--- src/rtl/mips_pkg.sv ---
// Shared definitions for the multicycle MIPS controller: FSM state encodings,
// instruction classes, ALU operation codes, opcode/funct constants and the
// default MEM-state timeout.
package mips_pkg;

  localparam int MEM_TIMEOUT_DEF = 15;

  typedef enum logic [2:0] {
    S_IDLE   = 3'd0,
    S_FETCH  = 3'd1,
    S_DECODE = 3'd2,
    S_EXEC   = 3'd3,
    S_MEM    = 3'd4,
    S_WB     = 3'd5
  } state_e;

  typedef enum logic [3:0] {
    CLS_ADDU = 4'd0,
    CLS_SUBU = 4'd1,
    CLS_ORI  = 4'd2,
    CLS_LUI  = 4'd3,
    CLS_LW   = 4'd4,
    CLS_SW   = 4'd5,
    CLS_BEQ  = 4'd6,
    CLS_J    = 4'd7,
    CLS_ILL  = 4'd8
  } instr_cls_e;

  localparam logic [2:0] ALU_ADD = 3'b000;
  localparam logic [2:0] ALU_SUB = 3'b001;
  localparam logic [2:0] ALU_OR  = 3'b010;
  localparam logic [2:0] ALU_LUI = 3'b011;

  localparam logic [5:0] OP_RTYPE = 6'b000000;
  localparam logic [5:0] OP_J     = 6'b000010;
  localparam logic [5:0] OP_BEQ   = 6'b000100;
  localparam logic [5:0] OP_ORI   = 6'b001101;
  localparam logic [5:0] OP_LUI   = 6'b001111;
  localparam logic [5:0] OP_LW    = 6'b100011;
  localparam logic [5:0] OP_SW    = 6'b101011;

  localparam logic [5:0] FN_ADDU = 6'b100001;
  localparam logic [5:0] FN_SUBU = 6'b100011;

  function automatic logic is_rtype(input instr_cls_e cls);
    return (cls == CLS_ADDU) || (cls == CLS_SUBU);
  endfunction

endpackage

--- src/rtl/mc_controller_if.sv ---
// Controller <-> datapath bundle.
//   master : the controller (samples opcode/funct/Zero/MemRdy, drives the rest)
//   slave  : the datapath/memory side
// Signals:
//   opcode, funct   instruction-register fields [31:26] and [5:0]
//   Zero            ALU zero flag
//   MemRdy          data-memory completion handshake
//   PCWr..MemRd     write/read strobes
//   RegDst..Jump    datapath mux selects
//   ALUctr          ALU operation code
//   Illegal, MemErr one-cycle error pulses
//   InstrCnt        retired-instruction count
//   State           current FSM state (debug)
interface mc_controller_if;
  logic [5:0]  opcode;
  logic [5:0]  funct;
  logic        Zero;
  logic        MemRdy;
  logic        PCWr;
  logic        IRWr;
  logic        RegWr;
  logic        MemWr;
  logic        MemRd;
  logic        RegDst;
  logic        ExtOp;
  logic        ALUSrc;
  logic        MemtoReg;
  logic        nPC_sel;
  logic        Jump;
  logic [2:0]  ALUctr;
  logic        Illegal;
  logic        MemErr;
  logic [31:0] InstrCnt;
  logic [2:0]  State;

  modport master (
    input  opcode, funct, Zero, MemRdy,
    output PCWr, IRWr, RegWr, MemWr, MemRd,
    output RegDst, ExtOp, ALUSrc, MemtoReg, nPC_sel, Jump,
    output ALUctr, Illegal, MemErr, InstrCnt, State
  );

  modport slave (
    output opcode, funct, Zero, MemRdy,
    input  PCWr, IRWr, RegWr, MemWr, MemRd,
    input  RegDst, ExtOp, ALUSrc, MemtoReg, nPC_sel, Jump,
    input  ALUctr, Illegal, MemErr, InstrCnt, State
  );
endinterface

--- src/rtl/mc_decode.sv ---
// Combinational opcode/funct classifier.
//   opcode, funct : instruction fields
//   cls           : instruction class; CLS_ILL for anything unsupported
module mc_decode
  import mips_pkg::*;
(
  input  logic [5:0] opcode,
  input  logic [5:0] funct,
  output instr_cls_e cls
);

  always_comb begin
    cls = CLS_ILL;
    case (opcode)
      OP_RTYPE: begin
        if (funct == FN_ADDU)      cls = CLS_ADDU;
        else if (funct == FN_SUBU) cls = CLS_SUBU;
      end
      OP_ORI:  cls = CLS_ORI;
      OP_LUI:  cls = CLS_LUI;
      OP_LW:   cls = CLS_LW;
      OP_SW:   cls = CLS_SW;
      OP_BEQ:  cls = CLS_BEQ;
      OP_J:    cls = CLS_J;
      default: cls = CLS_ILL;
    endcase
  end

endmodule

--- src/rtl/mc_controller.sv ---
// Multicycle MIPS control FSM.
//   Clk   : clock, rising edge
//   Reset : asynchronous active-low reset
//   bus   : controller side of mc_controller_if (see interface for signals)
//
// state  | meaning
// IDLE   | first cycle after reset, all outputs low
// FETCH  | IR write and PC <= PC+4
// DECODE | j completes here; unsupported instructions flag Illegal
// EXEC   | ALU operation; beq completes here
// MEM    | load/store strobe held until MemRdy or timeout
// WB     | register-file write
module mc_controller
  import mips_pkg::*;
#(
  parameter int MEM_TIMEOUT = MEM_TIMEOUT_DEF
) (
  input logic               Clk,
  input logic               Reset,
  mc_controller_if.master   bus
);

  localparam int WW = (MEM_TIMEOUT < 1) ? 1 : $clog2(MEM_TIMEOUT + 1);

  state_e      state_q, state_d;
  instr_cls_e  cls_d, cls_q;
  logic [WW-1:0] wait_q;
  logic [31:0] instr_cnt_q;
  logic        retire;
  logic        timed_out;

  logic        pc_wr, ir_wr, reg_wr, mem_wr, mem_rd;
  logic        reg_dst, ext_op, alu_src, mem_to_reg, npc_sel, jump;
  logic [2:0]  alu_ctr;
  logic        illegal, mem_err;

  mc_decode u_decode (
    .opcode (bus.opcode),
    .funct  (bus.funct),
    .cls    (cls_d)
  );

  assign timed_out = (wait_q == WW'(MEM_TIMEOUT));

  always_ff @(posedge Clk or negedge Reset) begin
    if (!Reset) begin
      state_q     <= S_IDLE;
      cls_q       <= CLS_ILL;
      wait_q      <= '0;
      instr_cnt_q <= '0;
    end else begin
      state_q <= state_d;
      // The IR is loaded in FETCH, so its class is captured on that edge.
      if (state_q == S_FETCH) cls_q <= cls_d;
      // Counts only while staying in MEM, so every MEM entry starts at zero.
      if (state_q == S_MEM && state_d == S_MEM) wait_q <= wait_q + 1'b1;
      else                                      wait_q <= '0;
      if (retire) instr_cnt_q <= instr_cnt_q + 32'd1;
    end
  end

  always_comb begin
    state_d    = state_q;
    retire     = 1'b0;
    pc_wr      = 1'b0;
    ir_wr      = 1'b0;
    reg_wr     = 1'b0;
    mem_wr     = 1'b0;
    mem_rd     = 1'b0;
    reg_dst    = 1'b0;
    ext_op     = 1'b0;
    alu_src    = 1'b0;
    mem_to_reg = 1'b0;
    npc_sel    = 1'b0;
    jump       = 1'b0;
    alu_ctr    = ALU_ADD;
    illegal    = 1'b0;
    mem_err    = 1'b0;

    case (state_q)
      S_IDLE: state_d = S_FETCH;

      S_FETCH: begin
        ir_wr   = 1'b1;
        pc_wr   = 1'b1;
        state_d = S_DECODE;
      end

      S_DECODE: begin
        case (cls_q)
          CLS_J: begin
            pc_wr   = 1'b1;
            jump    = 1'b1;
            retire  = 1'b1;
            state_d = S_FETCH;
          end
          CLS_ILL: begin
            illegal = 1'b1;
            state_d = S_FETCH;
          end
          default: state_d = S_EXEC;
        endcase
      end

      S_EXEC: begin
        case (cls_q)
          CLS_ADDU: begin
            alu_ctr = ALU_ADD;
            state_d = S_WB;
          end
          CLS_SUBU: begin
            alu_ctr = ALU_SUB;
            state_d = S_WB;
          end
          CLS_ORI: begin
            alu_ctr = ALU_OR;
            alu_src = 1'b1;
            state_d = S_WB;
          end
          CLS_LUI: begin
            alu_ctr = ALU_LUI;
            alu_src = 1'b1;
            state_d = S_WB;
          end
          CLS_LW, CLS_SW: begin
            alu_ctr = ALU_ADD;
            alu_src = 1'b1;
            ext_op  = 1'b1;
            state_d = S_MEM;
          end
          CLS_BEQ: begin
            alu_ctr = ALU_SUB;
            ext_op  = 1'b1;
            pc_wr   = bus.Zero;
            npc_sel = bus.Zero;
            retire  = 1'b1;
            state_d = S_FETCH;
          end
          default: state_d = S_FETCH;
        endcase
      end

      S_MEM: begin
        if (timed_out) begin
          mem_err = 1'b1;
          state_d = S_FETCH;
        end else begin
          mem_rd = (cls_q == CLS_LW);
          mem_wr = (cls_q == CLS_SW);
          if (bus.MemRdy) begin
            if (cls_q == CLS_LW) begin
              state_d = S_WB;
            end else begin
              retire  = 1'b1;
              state_d = S_FETCH;
            end
          end
        end
      end

      S_WB: begin
        reg_wr     = 1'b1;
        reg_dst    = is_rtype(cls_q);
        mem_to_reg = (cls_q == CLS_LW);
        retire     = 1'b1;
        state_d    = S_FETCH;
      end

      default: state_d = S_IDLE;
    endcase
  end

  assign bus.PCWr     = pc_wr;
  assign bus.IRWr     = ir_wr;
  assign bus.RegWr    = reg_wr;
  assign bus.MemWr    = mem_wr;
  assign bus.MemRd    = mem_rd;
  assign bus.RegDst   = reg_dst;
  assign bus.ExtOp    = ext_op;
  assign bus.ALUSrc   = alu_src;
  assign bus.MemtoReg = mem_to_reg;
  assign bus.nPC_sel  = npc_sel;
  assign bus.Jump     = jump;
  assign bus.ALUctr   = alu_ctr;
  assign bus.Illegal  = illegal;
  assign bus.MemErr   = mem_err;
  assign bus.InstrCnt = instr_cnt_q;
  assign bus.State    = state_q;

endmodule

--- src/flat_wrapper.sv ---
// flat-port wrapper written by rule: the top's interface ports become plain ports
module mc_controller_flat import mips_pkg::*;
#(
  parameter int MEM_TIMEOUT = MEM_TIMEOUT_DEF
)
  (Clk, Reset, bus_opcode, bus_funct, bus_Zero, bus_MemRdy, bus_PCWr, bus_IRWr, bus_RegWr, bus_MemWr, bus_MemRd, bus_RegDst, bus_ExtOp, bus_ALUSrc, bus_MemtoReg, bus_nPC_sel, bus_Jump, bus_ALUctr, bus_Illegal, bus_MemErr, bus_InstrCnt, bus_State);
  mc_controller_if bus_i ();
  input logic Clk;
  input logic Reset;
  input wire logic [$bits(bus_i.opcode)-1:0] bus_opcode;
  input wire logic [$bits(bus_i.funct)-1:0] bus_funct;
  input wire logic [$bits(bus_i.Zero)-1:0] bus_Zero;
  input wire logic [$bits(bus_i.MemRdy)-1:0] bus_MemRdy;
  output wire logic [$bits(bus_i.PCWr)-1:0] bus_PCWr;
  output wire logic [$bits(bus_i.IRWr)-1:0] bus_IRWr;
  output wire logic [$bits(bus_i.RegWr)-1:0] bus_RegWr;
  output wire logic [$bits(bus_i.MemWr)-1:0] bus_MemWr;
  output wire logic [$bits(bus_i.MemRd)-1:0] bus_MemRd;
  output wire logic [$bits(bus_i.RegDst)-1:0] bus_RegDst;
  output wire logic [$bits(bus_i.ExtOp)-1:0] bus_ExtOp;
  output wire logic [$bits(bus_i.ALUSrc)-1:0] bus_ALUSrc;
  output wire logic [$bits(bus_i.MemtoReg)-1:0] bus_MemtoReg;
  output wire logic [$bits(bus_i.nPC_sel)-1:0] bus_nPC_sel;
  output wire logic [$bits(bus_i.Jump)-1:0] bus_Jump;
  output wire logic [$bits(bus_i.ALUctr)-1:0] bus_ALUctr;
  output wire logic [$bits(bus_i.Illegal)-1:0] bus_Illegal;
  output wire logic [$bits(bus_i.MemErr)-1:0] bus_MemErr;
  output wire logic [$bits(bus_i.InstrCnt)-1:0] bus_InstrCnt;
  output wire logic [$bits(bus_i.State)-1:0] bus_State;
  assign bus_i.opcode = bus_opcode;
  assign bus_i.funct = bus_funct;
  assign bus_i.Zero = bus_Zero;
  assign bus_i.MemRdy = bus_MemRdy;
  assign bus_PCWr = bus_i.PCWr;
  assign bus_IRWr = bus_i.IRWr;
  assign bus_RegWr = bus_i.RegWr;
  assign bus_MemWr = bus_i.MemWr;
  assign bus_MemRd = bus_i.MemRd;
  assign bus_RegDst = bus_i.RegDst;
  assign bus_ExtOp = bus_i.ExtOp;
  assign bus_ALUSrc = bus_i.ALUSrc;
  assign bus_MemtoReg = bus_i.MemtoReg;
  assign bus_nPC_sel = bus_i.nPC_sel;
  assign bus_Jump = bus_i.Jump;
  assign bus_ALUctr = bus_i.ALUctr;
  assign bus_Illegal = bus_i.Illegal;
  assign bus_MemErr = bus_i.MemErr;
  assign bus_InstrCnt = bus_i.InstrCnt;
  assign bus_State = bus_i.State;
  mc_controller #(.MEM_TIMEOUT(MEM_TIMEOUT)) u_core (.Clk(Clk), .Reset(Reset), .bus(bus_i));
endmodule
--- config.mk ---
export PLATFORM = ihp-sg13g2
export DESIGN_NAME = mc_controller_flat
export DESIGN_NICKNAME = d
export VERILOG_FILES = /design/src/rtl/mips_pkg.sv /design/src/rtl/mc_controller_if.sv /design/src/rtl/mc_decode.sv /design/src/rtl/mc_controller.sv /design/src/flat_wrapper.sv
export SDC_FILE = /design/constraint.sdc
export NUM_CORES = 1
export LEC_CHECK = 0
export BUFFER_PORTS_ARGS = -buffer_cell sg13g2_buf_2
export CORE_MARGIN = 22
export CORE_UTILIZATION = 54
export DETAILED_ROUTE_END_ITERATION = 16
export PLACE_DENSITY = 0.91
export SLEW_MARGIN = 20
export SYNTH_ARGS = -nofsm -noshare
export SYNTH_HDL_FRONTEND = slang
export SYNTH_SLANG_ARGS = --single-unit
--- constraint.sdc ---
create_clock -name Clk -period 1.73 [get_ports Clk]
set_input_delay 0.2595 -clock Clk [delete_from_list [all_inputs] [get_ports Clk]]
set_output_delay 0.2595 -clock Clk [all_outputs]
set_load 0.05 [all_outputs]
Word level (Yosys, flattened, before mapping):

Cells that the tools add are included.

* bits in registers: 43

* reductions and logical operators: 12
* mux-type cells: 38
* equality and inequality tests: 23
* add/sub/neg operators: 2

Operator list (number)
* adder 32 x 1 -> 32 bit, second input constant: 1
* one-hot mux 4 bit (7 select lines): 1
* == test 6 bit, second input constant: 4
* two-way mux 1 bit: 24
* == test 4 x 3 -> 1 bit, second input constant: 4
* one-hot mux 3 bit (5 select lines): 1
* == test 6 x 4 -> 1 bit, second input constant: 2
* two-way mux 3 bit: 4
* two-way mux 4 bit: 3
* == test 3 bit, second input constant: 3
* == test 4 x 2 -> 1 bit, second input constant: 2
* == test 4 bit, second input constant: 2
* OR reduction 2 bit: 4
* OR reduction 4 bit: 2
* == test 3 x 2 -> 1 bit, second input constant: 2
* == test 6 x 2 -> 1 bit, second input constant: 1
* == test 6 x 3 -> 1 bit, second input constant: 1
* logical NOT 6 bit: 1
* one-hot mux 2 bit (3 select lines): 1
* one-hot mux 3 bit (2 select lines): 1
* adder 4 x 1 -> 4 bit, second input constant: 1
* == test 4 x 1 -> 1 bit, second input constant: 1
* logical NOT 4 bit: 1
* one-hot mux 1 bit (4 select lines): 1
* other kinds (7): 7

Logic depth before layout (Yosys ltp):

Gate-level depths: netlist (run 1).

* word-level depth: 8
* gate-level depth with buffers: 7

Cells and area by module:

From an unflattened synthesis (run 1), not the netlist that was laid out.

* cells, all modules: 270
* area, all modules: 4410.8 µm²

By module, submodules not included
* mc_controller: seq. area each 2106.5 µm², area each 4140.5 µm², cells each 243, times used 1
* mc_decode: seq. area each 0.0 µm², area each 270.3 µm², cells each 27, times used 1

Least setup slack after synthesis (run 1):

No wires, ideal clock.

* kind: reg2out
* start point: register u_core.state_q[0], in the netlist u_core.bus.State[0]
* end point: output port bus_PCWr
* data arrival time: 1.567 ns
* data required time: 1.470 ns
* setup slack: -0.097 ns
* stages on the path, launching flop included: 5
* buffers on the path: 1
* cell sequence: dfrbpq_1 buf_2 inv_1 nor3_1 or3_1

* word-level cells in the longest chain between the ends: 2
* elaborated cells between the ends (all ways): 4
* those cells by class: eq/ne: 3; mux: 1

Ends and longest elaborated chain
* start, declared: line mc_controller.sv:25 `state_e state_q, state_d;`
* start signal, assigned: line mc_controller.sv:52 `state_q <= state_d;`
* == test 3 x 2 -> 1 bit or == test 3 x 1 -> 1 bit (tied branches): line mc_controller.sv:80 `case (state_q)`
* one-hot mux 1 bit (3 select lines) (*): line mc_controller.sv:80
* end, declared: line flat_wrapper.sv:14 `output wire logic [$bits(bus_i.PCWr)-1:0] bus_PCWr;`

Mark *: on every way between the ends. The rest lies on a longest branch, timed or not.

Worst setup path in the final report (run 1):

* start point: register u_core.cls_q[3]
* end point: register u_core.instr_cnt_q[22], in the netlist u_core.bus.InstrCnt[22]

* word-level cells in the longest chain between the ends: 5
* elaborated cells between the ends (all ways): 9
* those cells by class: eq/ne: 3; mux: 6

Ends and longest elaborated chain
* start, declared: line mc_controller.sv:26 `instr_cls_e cls_d, cls_q;`
* start signal, assigned: line mc_controller.sv:54 `if (state_q == S_FETCH) cls_q <= cls_d;`
* == test 4 x 3 -> 1 bit: line mc_controller.sv:151 `if (cls_q == CLS_LW) begin`
* two-way mux 1 bit: line mc_controller.sv:151
* two-way mux 1 bit: line mc_controller.sv:150 `if (bus.MemRdy) begin`
* two-way mux 1 bit: line mc_controller.sv:144 `if (timed_out) begin`
* one-hot mux 1 bit (4 select lines) (*): line mc_controller.sv:80
* end signal, assigned: line mc_controller.sv:58 `if (retire) instr_cnt_q <= instr_cnt_q + 32'd1;`
* end, declared: line mc_controller.sv:28 `logic [31:0] instr_cnt_q;`

Marked as above.
A chain may end at the register's enable or synchronous reset.

==> results of run 1 <==
where the power goes:
group | switching [mW] | internal (mW)
combinational | 0.648 | 0.292
sequential | 0.136 | 1.55
clock | 0.211 | 0.200
total | 0.995 | 2.04
Yosys cell counts (6+ instances only):
library cell / count / area (um2)
a21oi_1: 7 / 63.5
buf_1: 6 / 43.5
dfrbpq_1: 43 / 2110
inv_1: 22 / 120
nand2_1: 18 / 131
nand3_1: 11 / 99.8
nand4_1: 7 / 76.2
nor2_1: 20 / 145
nor2b_1: 6 / 54.4
nor3_1: 29 / 263
nor4_1: 15 / 163
o21ai_1: 8 / 72.6
xnor2_1: 12 / 174
xor2_1: 24 / 348
critical path, delay by kind of cell (launching register included):
| family | cells | cell delay, ps |
|---|---|---|
| flops | 1 | 230 |
| simple gates | 3 | 500 |
| xor+xnor | 1 | 140 |
| compound gates | 1 | 90 |
| buf+inv | 3 | 460 |
metrics by stage:
step	hold WS (ps)	total power [mW]	worst slack (ps)
2_1_floorplan	277	2.33	151
6_report	247	3.03	204
3_5_place_dp	271	2.63	261
3_3_place_gp	269	2.61	273
4_1_cts	240	3.05	224
5_1_grt	224	3.17	76.4
routing by layer:
| metal | up-vias | routed length [um] | share of wire |
|---|---|---|---|
| Metal3 | 40 | 3960 | 0.46 |
| Metal1 | 1086 | - | - |
| Metal5 | - | 9 | 0.0010 |
| Metal2 | 951 | 4410 | 0.51 |
| Metal4 | 2 | 254 | 0.029 |
logic make-up (layout without fill, tap and decap cells):
kind of cell | count (synthesis) | count (layout) | share of synthesized area
compound gates | 23 | 23 | 0.0556
simple gates | 124 | 124 | 0.273
buf+inv | 31 | 118 | 0.0453
xor+xnor | 36 | 36 | 0.124
other cells | 1 | 1 | 0.00172
flops | 43 | 43 | 0.501
cell type report:
class / count / area [um2]
Fill cell: 382 / 2620
Sequential cell: 43 / 2110
Multi-Input combinational cell: 183 / 1910
Timing Repair Buffer: 82 / 717
Clock buffer: 9 / 131
Inverter: 22 / 120
Clock inverter: 5 / 27.2
Tie cell: 1 / 7.26
sequential cells by signal, indices dropped and copies added (netlist names):
name,count
u_core.bus.InstrCnt,32
u_core.cls_q,4
u_core.bus.State,3
u_core.wait_q,4
worst max path at each step:
stage / from / endpoint / cells past startpoint
2_1_floorplan: u_core.bus.State[2]$_DFF_PN0_ / bus_RegDst / 3
3_3_place_gp: u_core.bus.InstrCnt[15]$_DFFE_PN0P_ / u_core.bus.InstrCnt[29]$_DFFE_PN0P_ / 5
3_5_place_dp: u_core.cls_q[1]$_DFFE_PN0P_ / u_core.bus.InstrCnt[23]$_DFFE_PN0P_ / 6
4_1_cts: u_core.cls_q[1]$_DFFE_PN0P_ / u_core.bus.InstrCnt[27]$_DFFE_PN0P_ / 6
5_1_grt: u_core.cls_q[1]$_DFFE_PN0P_ / u_core.bus.InstrCnt[27]$_DFFE_PN0P_ / 6
6_report: u_core.cls_q[3]$_DFFE_PN1P_ / u_core.bus.InstrCnt[22]$_DFFE_PN0P_ / 8
==> impl_metrics.toml, run 1 <==
[layout]
syn2layout_area_growth_pct = 19.3
final_cells = 345
final_core_util = 0.657
drive_gt1_frac = 0.226
layout_commonest_cell = "buf_2"
final_cell_area_um2 = 5020
final_nets = 358
diodes = 0
final_cell_mix = "67 x buf_2, 43 x dfrbpq_1, 28 x nor3_1"

[routing]
drtIter0Drc = 112
avgViaCountPerCell = 6.03
drc_errors = 0
first_pass_iters = 4
antenna_left = 0
routed-via-count = 2079
wirelength_mm = 8.63
wl_per_cell_um = 25.0

[power]
ir_drop_mv = 6.45
power_leakage_nw = 190
powerDensity_nw_per_um2 = 604

[floorplan]
ios = 67
die_area_um2 = 17500
die_height_um = 132
die_w_um = 132
placementRows = 23
core_area_um2 = 7640
initial_core_util = 0.551
tap_cells = 0

[critical_path]
timing.rr.end = "u_core.bus.InstrCnt[22]$_DFFE_PN0P_"
crit_slowest_cell = "dfrbpq_1"
cp_max_fo = 8
cp.required_ps = 1820
reg2regPathDepth = 8
cp_slowest_stage_delay_ps = 230
arrival_ps = 1620
worstSetupStartpointType = "register"
cp-end-kind = "register"
r2r_start = "u_core.cls_q[3]$_DFFE_PN1P_"
crit_top_cell = "buf_1"
reg2reg_slack_ps = 200
crit_type = "register to register"
path_cells = "nor2b_1, and3_1, a221oi_1, buf_1, buf_1, buf_1, nor3_1, xor2_1"

[synthesis]
synthCells = 258
syn_nets = 274
avgSynthCellArea_um2 = 16.3
seq_area_frac_synth = 0.501
yosys_register_bits = 43
synth_ff_type = "dfrbpq_1"
yosysWarnings = 1
synth_cell_types = 27
syn-cell-area_um2 = 4210

[global_route]
use_metal4 = 0
grt_pass1_wl_mm = 13.3
grt_util_all_layers = 0.0682
antenna_found_initial = 0
metal2_usage = 0.173
grt_max_degree = 9
busiest_layer = "Metal2"
overflow = 0
first_global_vias = 2076
metal3_usage = 0.108

[cts]
cts_setup_buffers = 0
htreeDepth = 3
tritoncts = "done"
cts_made_buffers = 9
clk-insertion-delay-late_ps = 220
cts_buffer_depth = 2
ctsRootBufferMaster = "buf_4"
cts_resized = 0
clk_pin_slew_ps = 40
cts-hold-fix-buffers = 0
clock_sinks = 43

[worst_hold_path]
hold_path_class = "input pin to register"
min_path_cells = 3
holdPathEnd = "u_core.cls_q[0]$_DFFE_PN0P_"
min-delay-start = "bus_funct[1]"

[sta]
tns_ps = 0
period_needed_ps = 1530
hold_viol = 0
tightest_slew_ps = 318
setup_viol = 0
period_share = 0.882
rsz0062_at_grt = "false"
fin_skew_ps = 3.92
drv_fanout = 0
final-max-slew-violation-count = 0
max_freq_mhz = 655
relSlewSlack = 0.873

[place]
dpl_cell_area_um2 = 4860
dp_hpwl_mm = 6.96
routabilityCongestion = 0.566
io_buffers = 65
dpl.cell_count = 331

[job]
maxCapViolations = 0

[status]
status = "finished, final reports clean"
Note: power is estimated with default switching activity, not from simulation.
==> run 2, diff against run 1 <==
==> constraint.sdc (replaced) <==
create_clock -name Clk -period 1.53 [get_ports Clk]
set_input_delay 0.2295 -clock Clk [delete_from_list [all_inputs] [get_ports Clk]]
set_output_delay 0.2295 -clock Clk [all_outputs]
set_load 0.05 [all_outputs]
==> run 2 against run 1 <==
  * Flip-flop and latch count stayed put
  * Sequential share of layout area fell by 0.47 points
  * First-iteration DRC count is 25% lower
  * Non-clock buffer count grew 4
  * Clock skew is 0.80 ps higher
  * Critical path type unchanged
==> impl_metrics.toml, run 2 (synthesized netlist as in run 1, its figures left out) <==
[status]
status = "finished, final reports clean"

[routing]
first_pass_iters = 5
metal3_length_mm = 3.72
drtIter0Drc = 84
wirelength_mm = 8.69
wl_per_cell_um = 24.9
avgViaCountPerCell = 5.90
wl_metal2_mm = 4.84
routed-via-count = 2058
drc_errors = 0
antenna_left = 0
wl_metal4_um = 117

[job]
maxCapViolations = 0

[critical_path]
r2r_start = "u_core.cls_q[1]$_DFFE_PN0P_"
worstSetupStartpointType = "register"
cp_slowest_stage_delay_ps = 280
worstSetupStartpoint = "u_core.cls_q[1]$_DFFE_PN0P_"
arrival_ps = 1570
reg2regPathDepth = 6
crit_family = "simple AND/OR/NAND/NOR gates"
crit_slowest_cell = "dfrbpq_1"
timing.rr.end = "u_core.bus.InstrCnt[31]$_DFFE_PN0P_"
path_cells = "nor2b_1, and4_1, o21ai_1, buf_1, nor4_1, xor2_1"
cp_max_fo = 8
cp.required_ps = 1630
reg2reg_slack_ps = 60
cp-end-kind = "register"
cp_num_buf_inv = 1
crit_type = "register to register"

[layout]
final_nets = 362
diodes = 0
final_cells = 349
syn2layout_area_growth_pct = 20.7
nFillCells = 403
drive_gt1_frac = 0.241
multiInputGateArea_um2 = 1930
seq_area_um2 = 2110
layout_commonest_cell = "buf_2"
final_cell_mix = "67 x buf_2, 42 x dfrbpq_1, 28 x nor3_1"
largest_reg_flops = 32

[global_route]
grt_max_degree = 9
grt_util_all_layers = 0.0693
antenna_found_initial = 0
first_global_vias = 2073
overflow = 0
grt_pass1_wl_mm = 13.5

[sta]
tightest_slew_ps = 314
drv_fanout = 0
period_needed_ps = 1470
hold_viol = 0
max_freq_mhz = 681
setup_viol = 0
fin_skew_ps = 4.72
final-max-slew-violation-count = 0
relSlewSlack = 0.875
period_share = 0.960
hold-worst-slack_ps = 214

[cts]
cts_buffer_depth = 2
cts-hold-fix-buffers = 0
clk-insertion-delay-late_ps = 230
clock_sinks = 43
htreeDepth = 3
tritoncts = "done"
cts_made_buffers = 9
ctsRootBufferMaster = "buf_4"
clk_pin_slew_ps = 50

[worst_hold_path]
min-delay-start = "bus_funct[1]"
holdPathEnd = "u_core.cls_q[0]$_DFFE_PN0P_"
hold_path_class = "input pin to register"
min_path_cells = 3

[place]
dpl.cell_count = 333
dp_hpwl_mm = 6.95
io_buffers = 65
routabilityCongestion = 0.557

[floorplan]
initial_core_util = 0.551
die_w_um = 132
die_height_um = 132
core_area_um2 = 7640
tap_cells = 0
die_area_um2 = 17500
ios = 67
placementRows = 23

[power]
power_leakage_nw = 182
ir_drop_mv = 12.1
powerDensity_nw_per_um2 = 685
==> run 2: cell count changes in the layout (fill, tap and decap cells not counted), sizes merged <==
cell and change:
buf +4
==> run 2: routing by layer <==
layer   share of wire  global-route usage  up-vias
Metal1              -                   -     1096
Metal2           0.56               0.187      933
Metal3           0.43               0.101       27
Metal4          0.013                   0        2
Metal5         0.0012                   0        -
==> run 2: final cells by class <==
type	count	area share
multi-input cells	183	0.381
repair buffers	86	0.148
flip-flops and latches	43	0.415
clock inverters	5	0.00536
inverters	22	0.0236
tie cells	1	0.00143
clock buffers	9	0.0257
==> run 2: worst max-delay path by stage <==
stage	cells past startpoint	slack, ps	end
2_1_floorplan	4	-5	bus_PCWr
3_3_place_gp	6	220	u_core.bus.InstrCnt[31]$_DFFE_PN0P_
3_5_place_dp	6	130	u_core.bus.InstrCnt[31]$_DFFE_PN0P_
4_1_cts	5	20	bus_ALUctr[1]
5_1_grt	6	-7	u_core.bus.InstrCnt[31]$_DFFE_PN0P_
6_report	6	60	u_core.bus.InstrCnt[31]$_DFFE_PN0P_
==> run 2: power by group <==
part           internal, mW  switching, mW
Sequential             1.75          0.148
Clock                 0.226          0.242
Combinational         0.354          0.762
Total                  2.33           1.15
==> run 2: per-stage QoR <==
stage / setup TNS [ps] / util / setup WS, ps / area (um2) / power, mW
2_1_floorplan: -4.75 / - / -4.75 / 4230 / 2.64
3_3_place_gp: 0 / 0.640 / 215 / 4890 / 2.96
3_5_place_dp: 0 / 0.640 / 128 / 4890 / 2.99
4_1_cts: 0 / 0.661 / 19.9 / 5050 / 3.47
5_1_grt: -14.3 / 0.665 / -7.34 / 5080 / 3.64
6_report: 0 / 0.665 / 61.3 / 5080 / 3.48
==> run 2: tightest hold or removal path, delay by kind of cell <==
family                 cells  cell delay (ps)
AO/OA/AOI/OAI              2              120
buffers and inverters      1               60
==> run 2: what timing repair did <==
action                                  CTS  global route
endpoints found under the setup margin    0             6
resized for setup                         0             5
setup buffers                             0             2
==> run 3, diff against run 2 <==
--- a/config.mk
+++ b/config.mk
@@ -5,9 +5,12 @@
 export SDC_FILE = /design/constraint.sdc
 export NUM_CORES = 1
 export LEC_CHECK = 0
+export ABC_AREA = 1
 export BUFFER_PORTS_ARGS = -buffer_cell sg13g2_buf_2
 export CORE_MARGIN = 22
-export CORE_UTILIZATION = 54
+export CORE_UTILIZATION = 53
+export CTS_CLUSTER_DIAMETER = 200
+export CTS_CLUSTER_SIZE = 6
 export DETAILED_ROUTE_END_ITERATION = 16
 export PLACE_DENSITY = 0.91
 export SLEW_MARGIN = 20
==> run 3 against run 2 <==
  * Synthesized cell count fell by 5.0%
  * Die area fell by 3.7%
  * Cell area fell by 1.8%
  * Critical endpoint is now u_core.bus.InstrCnt[19]$_DFFE_PN0P_
  * First-iteration DRC count rose by 42%
  * Combinational power fell by 23%
  * Critical path depth rose by 9
  * Utilization rose by 3.7 points
  * Critical path type unchanged
  * Final cell count rose by 2.6%
  * Highest routed layer unchanged
==> impl_metrics.toml, run 3 <==
[global_route]
grt_pass1_wl_mm = 12.0
overflow = 0
grt_max_degree = 9
first_global_vias = 1867
antenna_found_initial = 0
grt_util_all_layers = 0.0637

[layout]
diodes = 0
largest_reg_flops = 32
layout_commonest_cell = "buf_2"
seq_area_um2 = 2120
drive_gt1_frac = 0.321
final_cell_mix = "67 x buf_2, 36 x inv_1, 36 x dfrbpq_1"
nFillCells = 309
final_cells = 358
syn2layout_area_growth_pct = 27.7
multiInputGateArea_um2 = 1640
final_nets = 370

[synthesis]
yosysMostFrequentCell = "dfrbpq_1"
avgSynthCellArea_um2 = 15.9
synth_cell_types = 28
synth_area_leader_cell = "dfrbpq_1"
synthCells = 245
ys_top_cells_by_count = "43 x dfrbpq_1, 33 x nor2_1, 31 x inv_1, 28 x nand2_1, 17 x xnor2_1"
syn_nets = 261
synth.area.top_cells = "dfrbpq_1 54%, xnor2_1 6.3%, nor2_1 6.1%, nand2_1 5.2%, inv_1 4.3%"
yosys_register_bits = 43
yosysWarnings = 1
seq_area_frac_synth = 0.540
synth_ff_type = "dfrbpq_1"
syn-cell-area_um2 = 3900
synth_top_cell_area_share = 0.540

[cts]
clk-insertion-delay-late_ps = 230
cts_made_buffers = 9
clk_pin_slew_ps = 40
clock_sinks = 43
cts_buffer_depth = 2
tritoncts = "done"
ctsRootBufferMaster = "buf_4"
htreeDepth = 3

[critical_path]
cp-end-kind = "register"
worstSetupStartpointType = "register"
crit_slowest_cell = "dfrbpq_2"
arrival_ps = 1600
reg2reg_slack_ps = 30
crit_family = "simple AND/OR/NAND/NOR gates"
crit_type = "register to register"
cp_num_buf_inv = 5
crit_top_cell = "nand2_2"
r2r_start = "u_core.bus.State[2]$_DFF_PN0_"
timing.rr.end = "u_core.bus.InstrCnt[19]$_DFFE_PN0P_"
cp_max_fo = 4
cp.required_ps = 1640
path_cells = "inv_4, nor2_2, nand2_2, a21oi_2, nand2_2, nand2_2, nand4_1, buf_2, nor3_2, nand3_1, buf_4, buf_1, inv_1, a21oi_1, nor2_1"
cp_slowest_stage_delay_ps = 210
reg2regPathDepth = 15
worstSetupStartpoint = "u_core.bus.State[2]$_DFF_PN0_"

[sta]
tightest_slew_ps = 226
rsz0062_at_grt = "true"
drv_fanout = 0
fin_skew_ps = 5.99
setup_viol = 0
period_share = 0.977
hold_viol = 0
fin_ws_ps = 34.7
max_freq_mhz = 669
period_needed_ps = 1500
relSlewSlack = 0.910
final-max-slew-violation-count = 0

[routing]
wl_per_cell_um = 22.7
antenna_left = 0
wl_metal2_mm = 4.74
drtIter0Drc = 119
avgViaCountPerCell = 5.59
wl_metal4_um = 347
drc_errors = 0
routed-via-count = 2000
wirelength_mm = 8.14
first_pass_iters = 4
metal3_length_mm = 3.05

[status]
status = "finished, final reports clean"

[place]
dpl.cell_count = 325
io_buffers = 65
dp_hpwl_mm = 6.17
pre_cts_ws_ps = 5.49
routabilityCongestion = 0.528

[floorplan]
die_w_um = 130
ios = 67
placementRows = 22
tap_cells = 0
die_height_um = 130
core_area_um2 = 7110
die_area_um2 = 16900
initial_core_util = 0.550

[power]
powerDensity_nw_per_um2 = 635
ir_drop_mv = 4.60
power_leakage_nw = 169

[job]
maxCapViolations = 0

[worst_hold_path]
hold_path_class = "input pin to asynchronous set/reset pin"
run 3: cell count changes after synthesis, sizes merged, moves of 5 or more:
cell / change
xnor2: +5
nor2: +17
nor2b: +7
buf: -8
nor4: -12
nor3: -19
nand2: +17
inv: +12
xor2: -18
run 3: power breakdown:
| part | internal, mW | total (mW) | switching [mW] |
|---|---|---|---|
| clock network | 0.233 | 0.485 | 0.252 |
| logic | 0.284 | 0.861 | 0.577 |
| registers | 1.72 | 1.82 | 0.105 |
| total | 2.23 | 3.17 | 0.934 |
run 3: layer usage:
layer,GRT usage,share of wire,vias up
Metal2,0.186,0.58,889
Metal5,0,0.00025,-
Metal1,-,-,1040
Metal3,0.0823,0.37,69
Metal4,0,0.043,2
run 3: final cells by class:
class | count | share of cell area
tie | 1 | 0.00146
sequential | 43 | 0.425
multi-input combinational | 166 | 0.330
clock buffer | 10 | 0.0276
clock inverter | 5 | 0.00546
inverter | 34 | 0.0397
timing repair buffer | 99 | 0.171
run 3: cell families (layout without fill, tap and decap cells):
| logic type | count (synthesis) | count (layout) | synth area share |
|---|---|---|---|
| AO/OA/AOI/OAI | 20 | 20 | 0.0502 |
| XOR/XNOR | 23 | 23 | 0.0855 |
| buffers and inverters | 35 | 148 | 0.0516 |
| flip-flops | 43 | 43 | 0.540 |
| other | 1 | 1 | 0.00186 |
| AND/OR/NAND/NOR | 123 | 123 | 0.271 |
run 3: how the worst max path moves through the flow:
| stage | end | slack (ps) | cells after the start |
|---|---|---|---|
| 5_1_grt | u_core.bus.InstrCnt[21]$_DFFE_PN0P_ | -140 | 13 |
| 2_1_floorplan | u_core.bus.InstrCnt[21]$_DFFE_PN0P_ | -130 | 11 |
| 3_3_place_gp | u_core.bus.InstrCnt[29]$_DFFE_PN0P_ | 60 | 13 |
| 4_1_cts | u_core.bus.InstrCnt[29]$_DFFE_PN0P_ | 10 | 14 |
| 3_5_place_dp | u_core.bus.InstrCnt[29]$_DFFE_PN0P_ | 5 | 13 |
| 6_report | u_core.bus.InstrCnt[19]$_DFFE_PN0P_ | 30 | 15 |
run 3: metrics by stage:
stage	TNS (ps)	cell area, um2	hold WS, ps	utilization	power [mW]
2_1_floorplan	-447	3910	245	-	2.37
4_1_cts	0	4800	229	0.675	3.10
6_report	0	4990	236	0.702	3.17
5_1_grt	-909	4990	226	0.702	3.30
3_5_place_dp	0	4610	266	0.649	2.62
3_3_place_gp	0	4610	259	0.649	2.61
run 3: timing repair:
action | in CTS | in global routing
setup endpoints to repair | 4 | 15
resized for setup | 1 | 19
pin swaps | 1 | 11
hold buffers | 0 | 0
setup buffers | 1 | 17
